==> config.mk <==
export PLATFORM = asap7
export DESIGN_NAME = cordic_exp_range_reducer
export DESIGN_NICKNAME = d
export VERILOG_FILES = /design/src/rtl/cordic_exp_range_reducer.sv
export SDC_FILE = /design/constraint.sdc
export NUM_CORES = 1
export LEC_CHECK = 0
export CAP_MARGIN = 10
export CORE_MARGIN = 1.5
export CORE_UTILIZATION = 35
export CORNER = TC
export CTS_BUF_LIST = BUFx4_ASAP7_75t_R BUFx8_ASAP7_75t_R
export DETAILED_ROUTE_END_ITERATION = 6
export DONT_BUFFER_PORTS = 1
export MAX_ROUTING_LAYER = M5
export PLACE_DENSITY_LB_ADDON = 0.25
export SKIP_CTS_REPAIR_TIMING = 1
export SLEW_MARGIN = 10
export SYNTH_ARGS = -nofsm -noshare
export SYNTH_HDL_FRONTEND = slang
export SYNTH_SLANG_ARGS = --single-unit
export TNS_END_PERCENT = 20
==> constraint.sdc <==
# times in ps, capacitances in fF
create_clock -name clk -period 777 [get_ports clk]
set_input_delay 77.7 -clock clk [delete_from_list [all_inputs] [get_ports clk]]
set_output_delay 77.7 -clock clk [all_outputs]
set_load 5 [all_outputs]
==> src/rtl/cordic_exp_range_reducer.sv <==
// cordic_exp_range_reducer: splits z into k*ln2 + r, runs the exp CORDIC on r, then scales by 2^k with saturation.
module cordic_exp_range_reducer #(
  parameter int LN2      = 22713,
  parameter int HALF_LN2 = 11357,
  parameter int X_INIT   = 16384,
  parameter int INIT_CYC = 2,
  parameter int MAX_WAIT = 64
) (
  input  logic        clk,
  input  logic        rst_n,
  input  logic        in_valid,
  output logic        in_ready,
  input  logic [19:0] z_in,
  output logic        out_valid,
  input  logic        out_ready,
  output logic [17:0] exp_out,
  output logic        sat,
  output logic        timeout,
  output logic        busy,
  output logic        cordic_init,
  output logic [17:0] cordic_x,
  output logic [17:0] cordic_y,
  output logic [16:0] cordic_z,
  input  logic [17:0] cordic_exp,
  input  logic        cordic_done
);
  typedef enum logic [2:0] {IDLE, REDUCE, LAUNCH, WAIT, SHIFT, OUT} state_t;
  localparam logic signed [21:0] LN2_S  = 22'(LN2);
  localparam logic signed [21:0] HALF_S = 22'(HALF_LN2);
  state_t state, state_d;
  logic signed [21:0] r;
  logic signed [5:0]  k;
  logic [5:0]  nk;
  logic [6:0]  cnt;
  logic [17:0] ex;
  logic [16:0] z_q, v;
  logic [47:0] wide;
  logic [17:0] shift_res;
  logic        gt, lt, fire, to_hit, shift_sat;
  assign gt        = r > HALF_S;
  assign lt        = r < -HALF_S;
  assign fire      = state == WAIT && cordic_done && cnt >= 7'd2;
  assign to_hit    = state == WAIT && cnt == 7'(MAX_WAIT - 1);
  assign v         = ex[17] ? 17'd0 : ex[16:0];
  assign nk        = 6'(-k);
  assign wide      = {31'd0, v} << k[4:0];
  assign shift_sat = !k[5] && |wide[47:17];
  assign shift_res = k[5] ? {1'b0, v >> nk} : shift_sat ? 18'h1FFFF : {1'b0, wide[16:0]};
  assign in_ready    = state == IDLE;
  assign busy        = state != IDLE;
  assign out_valid   = state == OUT;
  assign cordic_init = state == LAUNCH;
  assign cordic_x    = 18'(X_INIT);
  assign cordic_y    = 18'(X_INIT);
  assign cordic_z    = z_q;
  always_ff @(posedge clk or negedge rst_n)
    if (!rst_n) state <= IDLE;
    else state <= state_d;
  always_comb begin
    state_d = state;
    case (state)
      IDLE:    state_d = in_valid ? REDUCE : IDLE;
      REDUCE:  state_d = (gt || lt) ? REDUCE : LAUNCH;
      LAUNCH:  state_d = cnt == 7'(INIT_CYC - 1) ? WAIT : LAUNCH;
      WAIT:    state_d = fire ? SHIFT : to_hit ? OUT : WAIT;
      SHIFT:   state_d = OUT;
      OUT:     state_d = out_ready ? IDLE : OUT;
      default: state_d = IDLE;
    endcase
  end
  // cnt restarts on every state change, so it times both the init pulse and the wait window
  always_ff @(posedge clk or negedge rst_n)
    if (!rst_n) begin
      r       <= '0;
      k       <= '0;
      cnt     <= '0;
      ex      <= '0;
      z_q     <= '0;
      exp_out <= '0;
      sat     <= 1'b0;
      timeout <= 1'b0;
    end else begin
      cnt <= (state_d != state) ? 7'd0 : cnt + 7'd1;
      if (state == IDLE && in_valid) begin
        r <= {{2{z_in[19]}}, z_in};
        k <= '0;
      end
      if (state == REDUCE) begin
        r   <= gt ? r - LN2_S : lt ? r + LN2_S : r;
        k   <= gt ? k + 6'sd1 : lt ? k - 6'sd1 : k;
        z_q <= r[16:0];
      end
      if (fire) ex <= cordic_exp;
      if (to_hit && !fire) begin
        timeout <= 1'b1;
        exp_out <= '0;
        sat     <= 1'b0;
      end
      if (state == SHIFT) begin
        exp_out <= shift_res;
        sat     <= shift_sat;
      end
      if (state == OUT && out_ready) begin
        exp_out <= '0;
        sat     <= 1'b0;
        timeout <= 1'b0;
      end
    end
endmodule

==> summary.txt, run 1 <==
Run status
  – Status: finished clean

Logic synthesis
  – Ys Warns: 1
  – Post-synth cell types: 41
  – Seq/Total Area, Yosys: 0.292
  – Top FF cell, synth: DFFASRHQNx1
  – Mean post-synth cell area: 0.121 um^2
  – Area leader, netlist: DFFASRHQNx1
  – Synth Cell Area: 119 um^2
  – Synth Register Bits: 92
  – Synth top area cells: DFFASRHQNx1 (29%), BUFx2 (6.8%), AO21x1 (6.3%), NAND2x1 (5.2%), OA21x2 (4.8%)
  – FFs w/ async S/R, synth: 1.00
  – Synth top area share: 0.292
  – Gate Count Post-Synth: 984

Worst setup path
  – CP arrival: 675 ps
  – CP required: 829 ps
  – Cell Chain, Critical Path: INVx1 -> OR5x1 -> OR3x1 -> AO21x2 -> INVx1 -> FAx1 -> OA211x2 -> OA21x2 -> OR4x1 -> AO22x1 -> AND3x1 -> XOR2x2 -> AO222x2
  – CP max stage delay: 107 ps
  – CP startpoint kind: flop
  – Setup CP Type: flop to flop
  – Crit-path slowest cell: DFFASRHQNx1
  – Most frequent CP cell: INVx1
  – Crit path capture type: flop
  – CP max FO: 13

STA
  – Worst clock skew: 5.43 ps
  – Worst-Margin Slew: 221 ps
  – Final TNS setup: 0 ps
  – Period minus WS final: 624 ps
  – Hold WS: 6.72 ps
  – Max Freq: 1600 MHz
  – RSZ-0062 raised after global routing: no
  – Final hold vios: 0
  – Slew Viols, Final: 0
  – # setup viols final: 0
  – Fin crit share: 0.803
  – Rel. slew slack: 0.310

Clocking
  – H-Tree Level Count: 3
  – CTS tree: built
  – Worst skew pair latency: 69 ps
  – CTS Buf Count: 9
  – Clk buf depth: 2
  – Root Buffer: BUFx4
  – Worst-path clk slew: 31 ps
  – CTS sink count: 92

Floorplanning
  – Die area: 461 um^2
  – Die Wd: 21.5 um
  – Die height: 21.5 um
  – Top-Level Pins: 120
  – Core area: 333 um^2
  – Initial Util: 0.358
  – FP Rows: 67

Global routing
  – GR Util M2: 0.179
  – Total global routing overflow: 0
  – M3 Usage GRT: 0.173
  – Busiest layer in global routing: M2
  – Global-route wire length before repair: 4780 um
  – Largest net degree at the start of global routing: 93
  – Total GRT Usage: 0.106
  – M4 GRT Util: 0.0234
  – Vias in the first global route: 8,292

Power and ir drop
  – Leak: 78.4 nW
  – Clk pwr share: 0.052
  – Flop pwr share: 0.223
  – Switching part of the total: 0.492
  – P_int: 767 uW
  – NetSw: 744 uW
  – Power Density: 12,300 nW/um^2
  – Peak VDD IR: 3200 uV
  – Combinational share of power: 0.724

Finish
  – ANT cells: 0
  – Most frequent cells in the layout: INVx1 (96), TIEHIx1 (94), DFFASRHQNx1 (92)
  – Util after Layout: 0.369
  – Fillers: 1,701
  – Area Overhead vs Synth: 2.81%
  – Share of cells above drive strength 1: 0.236
  – Fin cells: 1,156
  – Commonest non-fill, non-tap cell in the layout: INVx1
  – Final nets: 1,062

Routing
  – Initial DRC Count: 334
  – Final WL: 3210 um
  – Via-per-instance ratio: 8.31
  – DR pass1 iterations: 4
  – Via count: 9,603
  – DRC viols: 0
  – Routed len/inst: 2.78 um
  – DRT antenna net count: 0

Job
  – Max cap viols: 0

Worst hold path
  – Hold WC Path Type: input pin to flop

Placement
  – Dpl hpwl: 2290 um
  – Routability congestion estimate: 0.662
  – IO buf count: 0
  – Placed cells: 1,138
sequential cells by signal, indices dropped and copies added, names as in the netlist:
name,cells
timeout,1
state,3
k,6
cnt,7
sat,1
exp_out,17
cordic_z,17
ex,18
r,22
kinds of logic (layout without fill, tap and decap cells):
logic type	after synthesis	count (layout)	synth area share
and+or+nand+nor	331	331	0.256
AOI/OAI and AO/OA	315	315	0.301
buffers and inverters	214	125	0.109
DFF	92	92	0.292
xor gates and xnor gates	27	27	0.0363
adders and majority gates	3	3	0.00452
other	2	129	0.000733
worst max-delay path: cells and delay by family, from the launching register on:
kind	cells	cell delay (ps)
simple gates	4	180
compound gates	5	179
flops	1	107
buf+inv	2	56
fa+ha+maj	1	49
xor+xnor	1	32
final timing paths:
path | endpoint | slack, ps | cells after the start | start
setup / recovery | r[14] | 153 | 13 | r[12]
hold / removal | ex[4] | 7 | 1 | cordic_exp[4]
setup reg to reg | r[14] | 153 | 13 | r[12]
hold reg to reg | timeout | 59 | 1 | timeout
max in group asynchronous | cordic_z[12] | 704 | 1 | rst_n
min in group asynchronous | ex[13] | 14 | 1 | rst_n
metal layers:
metal	up-vias	routed length [um]
M6	0	0
M2	5445	1170
M1	3454	-
M5	0	113
M3	600	1660
M4	104	273
M7	-	0
cells in the mapped netlist (39+ instances only):
master,number
INVx1,96
OA21x2,56
OR3x1,48
AO21x1,86
AND3x1,44
AND2x2,46
DFFASRHQNx1,92
BUFx2,111
AO32x1,43
NAND2x1,71
OA211x2,39
per-stage QoR:
step | instance area (um^2) | power (mW) | setup slack, ps
after floorplan | 125 | 1.33 | 156
after global placement | 121 | 1.42 | 172
after detailed placement | 121 | 1.42 | 164
after CTS | 123 | 1.50 | 159
after global routing | 123 | 1.57 | 136
final | 123 | 1.51 | 153
area by class of cell:
class	instances	area, um^2	area share
Sequential cell	92	34.9	0.284
Timing Repair Buffer	13	1.21	0.00986
Clock inverter	6	0.481	0.00392
Tap cell	134	3.91	0.0318
Inverter	96	4.20	0.0342
Multi-Input combinational cell	676	71.4	0.582
Clock buffer	10	1.02	0.00831
Tie cell	129	5.64	0.0460
power groups by stage:
stage | combinational, mW | clock (mW) | sequential, mW
final | 1.09 | 0.0792 | 0.337
after global routing | 1.14 | 0.0854 | 0.344
after floorplan | 1.05 | 0 | 0.287
after CTS | 1.08 | 0.0810 | 0.337
after detailed placement | 1.08 | 0 | 0.341
after global placement | 1.08 | 0 | 0.341
(Power assumes the default switching activity.)
==> run 2, diff against run 1 <==
clock period = 620 ps   (was 777 ps; I/O delays follow)
==> run 2 against run 1 <==
Via count increased by 2.9%. Final cell count increased by 4.8%. Maximum frequency increased by 7.7%. Global-route usage increased by 0.21 points. Register-to-register slack got worse by 110 ps. Final area increased by 3.7%. Utilization increased by 1.4 points. Critical endpoint is now r[12].
==> summary.txt, run 2 (synthesis gave the netlist of run 1 again) <==
Run status
  – Status: finished clean

Finish
  – Final nets: 1,118 (+5.3%)
  – Multi-input logic area: 71.4 um^2 (unchanged)
  – ANT cells: 0 (unchanged)
  – Most frequent cells in the layout: INVx1 (96), TIEHIx1 (94), DFFASRHQNx1 (92)
  – Largest Register: r
  – Fin cells: 1,212 (+4.8%)
  – Max FFs per register: 22 (unchanged)
  – FF/Latch Area: 34.9 um^2 (unchanged)
  – Fillers: 1,746 (+2.6%)
  – Top flop regs: r (22), ex (18)
  – Share of cells above drive strength 1: 0.276 (+0.0397)
  – Commonest non-fill, non-tap cell in the layout: INVx1
  – Area Overhead vs Synth: 6.65%

Power and ir drop
  – Tot Pwr: 1.94 mW (+28%)
  – Power Density: 15,200 nW/um^2 (+24%)
  – Peak VDD IR: 3340 uV (+4.2%)
  – Leak: 83.4 nW (+6.4%)

Floorplanning
  – Top-Level Pins: 120 (unchanged)
  – Die height: 21.5 um (unchanged)
  – Die area: 461 um^2 (unchanged)
  – Core area: 333 um^2 (unchanged)
  – Initial Util: 0.358 (unchanged)
  – Die Wd: 21.5 um (unchanged)
  – FP Rows: 67 (unchanged)

STA
  – Slew Viols, Final: 0 (unchanged)
  – Max Freq: 1730 MHz (+7.7%)
  – Rel. slew slack: 0.300 (-0.0102)
  – Final TNS setup: 0 ps (unchanged)
  – Fin crit share: 0.934 (+0.131)
  – Worst clock skew: 6.72 ps (+1.29 ps)
  – Final hold vios: 0 (unchanged)
  – # setup viols final: 0 (unchanged)
  – RSZ-0062 raised after global routing: no
  – Hold WS: 4.82 ps (-1.91 ps)
  – Period minus WS final: 579 ps (-44.7 ps)
  – Setup slack after layout: 41.1 ps (-112 ps)
  – Worst-Margin Slew: 224 ps (+3.27 ps)

Routing
  – Via count: 9,886 (+2.9%)
  – Routed len/inst: 2.69 um (-3.2%)
  – Initial DRC Count: 325 (-2.7%)
  – DRC viols: 0 (unchanged)
  – DR pass1 iterations: 4 (unchanged)
  – Final WL: 3260 um (+1.5%)
  – Via-per-instance ratio: 8.16 (-1.8%)
  – DRT antenna net count: 0 (unchanged)

Placement
  – Pre-CTS WS: 66.7 ps (-96.9 ps)
  – Routability congestion estimate: 0.625 (-5.6%)
  – IO buf count: 0 (unchanged)
  – Dpl hpwl: 2360 um (+3.1%)
  – Placed cells: 1,157 (+1.7%)

Clocking
  – Worst skew pair latency: 71 ps (+2 ps)
  – H-Tree Level Count: 3 (unchanged)
  – CTS Buf Count: 9 (unchanged)
  – Clk buf depth: 2 (unchanged)
  – Worst-path clk slew: 32 ps (about the same)
  – CTS sink count: 92 (unchanged)
  – CTS tree: built
  – Root Buffer: BUFx4

Worst setup path
  – CP required: 672 ps (-156 ps)
  – CP arrival: 631 ps (-44 ps)
  – Setup CP Type: flop to flop
  – CP startpoint kind: flop
  – Crit path capture type: flop
  – CP max FO: 7 (-6)

Global routing
  – Largest net degree at the start of global routing: 93 (unchanged)
  – Vias in the first global route: 8,290 (-0.024%)
  – Global-route wire length before repair: 4830 um (+1.0%)
  – Total global routing overflow: 0 (unchanged)
  – Total GRT Usage: 0.108 (+0.00209)

Job
  – Max cap viols: 0 (unchanged)

Worst hold path
  – Hold WC Path Type: input pin to asynchronous set/reset pin
run 2: cell types whose count changed in the layout (fill, tap and decap cells not counted), sizes merged:
cell,delta
BUF,+56
run 2: per-stage QoR:
step                cell area (um^2)   util
floorplan                        125      -
global placement                 123  0.369
detailed placement               123  0.369
CTS                              124  0.373
global route                     127  0.382
finish                           127  0.382
run 2: layout make-up:
cell class,instances,area share
clock buffer,10,0.00859
clock inverter,6,0.00366
inverter,96,0.0330
multi-input combinational,676,0.561
sequential,92,0.274
tap,134,0.0307
tie,129,0.0443
timing repair buffer,69,0.0451
run 2: worst paths after layout:
path,from,to,slack (ps),depth (start not counted)
hold reg to reg,cnt[4],cnt[4],73,2
hold / removal,rst_n,ex[14],5,2
min in group clk,cordic_exp[12],ex[12],9,2
setup / recovery,r[19],r[12],41,15
max in group asynchronous,rst_n,exp_out[14],536,2
setup reg to reg,r[19],r[12],41,15
run 2: worst max-delay path, stage by stage, from the launching register on:
cell	delay, ps
DFFASRHQNx1	83
AND4x1	51
NAND2x1	23
NOR3x1	32
AO21x2	28
INVx1	15
FAx1	64
AOI211x1	39
AO21x1	30
MAJx2	28
AO22x1	39
AND2x2	30
XNOR2x2	31
AO21x1	20
AO32x1	25
BUFx2	18
run 2: layer usage:
| layer | up-vias | wire length [um] | track usage |
|---|---|---|---|
| M7 | - | 0 | - |
| M6 | 0 | 0 | - |
| M5 | 0 | 109 | 0.0254 |
| M4 | 104 | 300 | 0.0266 |
| M3 | 668 | 1680 | 0.173 |
| M2 | 5548 | 1170 | 0.179 |
| M1 | 3566 | - | - |
run 2: where the power goes:
group	total, mW	internal [mW]	switching, mW
registers	0.380	0.293	0.0868
logic	1.46	0.666	0.794
clock network	0.101	0.0357	0.0650
total	1.94	0.994	0.946
==> run 3, diff against run 2 <==
BUFFER_PORTS_ARGS = -buffer_cell BUFx4_ASAP7_75t_R   (was not set)
DONT_BUFFER_PORTS = not set   (was 1)
==> run 3 against run 2 <==
Wire length is 0.18% lower. Critical path depth is 1 lower. Register-to-register slack worse by 24 ps. Total power is 3.0% higher.
==> summary.txt, run 3 (synthesis gave the netlist of run 1 again) <==
Clocking
  – Clk buf depth: 2 (unchanged)
  – CTS Buf Count: 9 (unchanged)
  – Root Buffer: BUFx4
  – CTS sink count: 92 (unchanged)
  – Worst-path clk slew: 31 ps (about the same)
  – Worst skew pair latency: 72 ps (about the same)
  – CTS tree: built
  – H-Tree Level Count: 3 (unchanged)

STA
  – Slew Viols, Final: 0 (unchanged)
  – Worst clock skew: 6.08 ps (-0.633 ps)
  – Worst-Margin Slew: 175 ps (-49.5 ps)
  – Setup slack after layout: 16.8 ps (-24.3 ps)
  – Max Freq: 1660 MHz (-4.0%)
  – Final hold vios: 0 (unchanged)
  – Fin crit share: 0.973 (+0.0392)
  – Rel. slew slack: 0.455 (+0.155)
  – # setup viols final: 0 (unchanged)
  – RSZ-0062 raised after global routing: yes
  – Period minus WS final: 603 ps (+24.3 ps)

Finish
  – Max FFs per register: 22 (unchanged)
  – Commonest non-fill, non-tap cell in the layout: INVx1
  – Final nets: 1,165 (+4.2%)
  – Area Overhead vs Synth: 11.5%
  – Largest Register: r
  – Util after Layout: 0.400 (+0.0173)
  – Share of cells above drive strength 1: 0.306 (+0.0303)
  – Most frequent cells in the layout: INVx1 (96), TIEHIx1 (94), DFFASRHQNx1 (92)
  – Fin cells: 1,259 (+3.9%)
  – Fillers: 1,728 (-1.0%)
  – Multi-input logic area: 71.4 um^2 (unchanged)
  – Top flop regs: r (22), ex (18)
  – ANT cells: 0 (unchanged)
  – FF/Latch Area: 34.9 um^2 (unchanged)

Worst setup path
  – CP endpoint: r[16]
  – CP max FO: 16 (+9)
  – Reg2Reg Setup Slack: 17 ps (-24 ps)
  – Reg2reg end: r[16]
  – CP arrival: 672 ps (+41 ps)
  – CP Buf/Inv Count: 1 (-1)
  – Crit path max-delay family: compound AO/OA/AOI/OAI gates
  – CP max stage delay: 82 ps (about the same)
  – CP startpoint: r[19]
  – Most frequent CP cell: AO21x1
  – Setup CP Type: flop to flop
  – CP required: 689 ps (+17 ps)
  – Crit path capture type: flop
  – Cell Chain, Critical Path: AND4x1 -> NAND2x1 -> NOR3x1 -> AO21x2 -> INVx1 -> FAx1 -> AOI211x1 -> AO21x1 -> MAJx2 -> AO22x1 -> AND2x2 -> AO21x1 -> XNOR2x2 -> AO222x2
  – Worst r2r path cells: 14 (-1)
  – CP startpoint kind: flop
  – FF-to-FF Start: r[19]
  – Critical path depth: 14 (-1)
  – Crit-path slowest cell: DFFASRHQNx1

Power and ir drop
  – Tot Pwr: 2.00 mW (+3.0%)
  – Peak VDD IR: 4840 uV (+45%)
  – Leak: 91.5 nW (+9.7%)
  – Power Density: 15,000 nW/um^2 (-1.5%)

Floorplanning
  – Core area: 333 um^2 (unchanged)
  – Die height: 21.5 um (unchanged)
  – Die Wd: 21.5 um (unchanged)
  – Top-Level Pins: 120 (unchanged)
  – FP Rows: 67 (unchanged)
  – Initial Util: 0.358 (unchanged)
  – Die area: 461 um^2 (unchanged)

Placement
  – IO buf count: 82 (+82)
  – Routability congestion estimate: 0.646 (+3.4%)
  – Dpl hpwl: 2390 um (+1.2%)
  – Placed cells: 1,241 (+7.3%)
  – Pre-CTS WS: 19.3 ps (-47.4 ps)

Global routing
  – Vias in the first global route: 8,616 (+3.9%)
  – Global-route wire length before repair: 4830 um (about the same)
  – Total GRT Usage: 0.108 (-0.000843)
  – Largest net degree at the start of global routing: 62 (-33%)
  – Total global routing overflow: 0 (unchanged)

Routing
  – DRC viols: 0 (unchanged)
  – Via count: 9,958 (+0.73%)
  – DR pass1 iterations: 4 (unchanged)
  – Final WL: 3250 um (-0.18%)
  – DRT antenna net count: 0 (unchanged)
  – Via-per-instance ratio: 7.91 (-3.0%)
  – Initial DRC Count: 338 (+4.0%)
  – Routed len/inst: 2.58 um (-3.9%)

Worst hold path
  – Hold WC Path Type: input pin to asynchronous set/reset pin

Job
  – Max cap viols: 0 (unchanged)

Run status
  – Status: finished clean
==> run 3: metrics by stage <==
step | hold slack, ps | setup TNS, ps | cell area (um^2)
after floorplan | 40.8 | 0 | 125
after CTS | -1.82 | 0 | 133
final | 11.5 | 0 | 133
after global placement | 60.0 | 0 | 131
after detailed placement | 59.9 | 0 | 131
after global routing | 2.58 | -2.50 | 133
==> run 3: worst register-to-register path: cells and delay by family (launching register included) <==
kind	cells	stage delay [ps]
AO/OA/AOI/OAI	6	227
adder cells (fa/ha/maj)	2	95
AND/OR/NAND/NOR	4	142
flip-flops	1	82
buffers and inverters	1	28
XOR/XNOR	1	28
==> run 3: power by group <==
group | internal, mW | leakage, nW | switching (mW) | total [mW]
Combinational | 0.714 | 73.7 | 0.799 | 1.51
Sequential | 0.293 | 15.8 | 0.0872 | 0.380
Clock | 0.0372 | 2.03 | 0.0684 | 0.106
Total | 1.04 | 91.5 | 0.954 | 2.00
==> run 3: worst min path at each step <==
stage	to	cells after the start	slack, ps	start
floorplan	cnt[0]	0	41	rst_n
global placement	timeout	1	60	timeout
detailed placement	timeout	1	60	timeout
CTS	timeout	2	-2	out_ready
global route	ex[11]	1	3	rst_n
finish	ex[12]	1	11	rst_n
==> run 3: routing by layer <==
metal | global-route usage | wire length [um] | vias up
M1 | - | - | 3660
M2 | 0.185 | 1220 | 5556
M3 | 0.171 | 1640 | 639
M4 | 0.0235 | 275 | 103
M5 | 0.0213 | 112 | 0
M6 | - | 0 | 0
M7 | - | 0 | -
==> run 3: area by class of cell <==
class / count / area share
Multi-Input combinational cell: 676 / 0.537
Sequential cell: 92 / 0.262
Timing Repair Buffer: 116 / 0.0855
Tie cell: 129 / 0.0424
Inverter: 96 / 0.0315
Tap cell: 134 / 0.0294
Clock buffer: 10 / 0.00821
Clock inverter: 6 / 0.00438
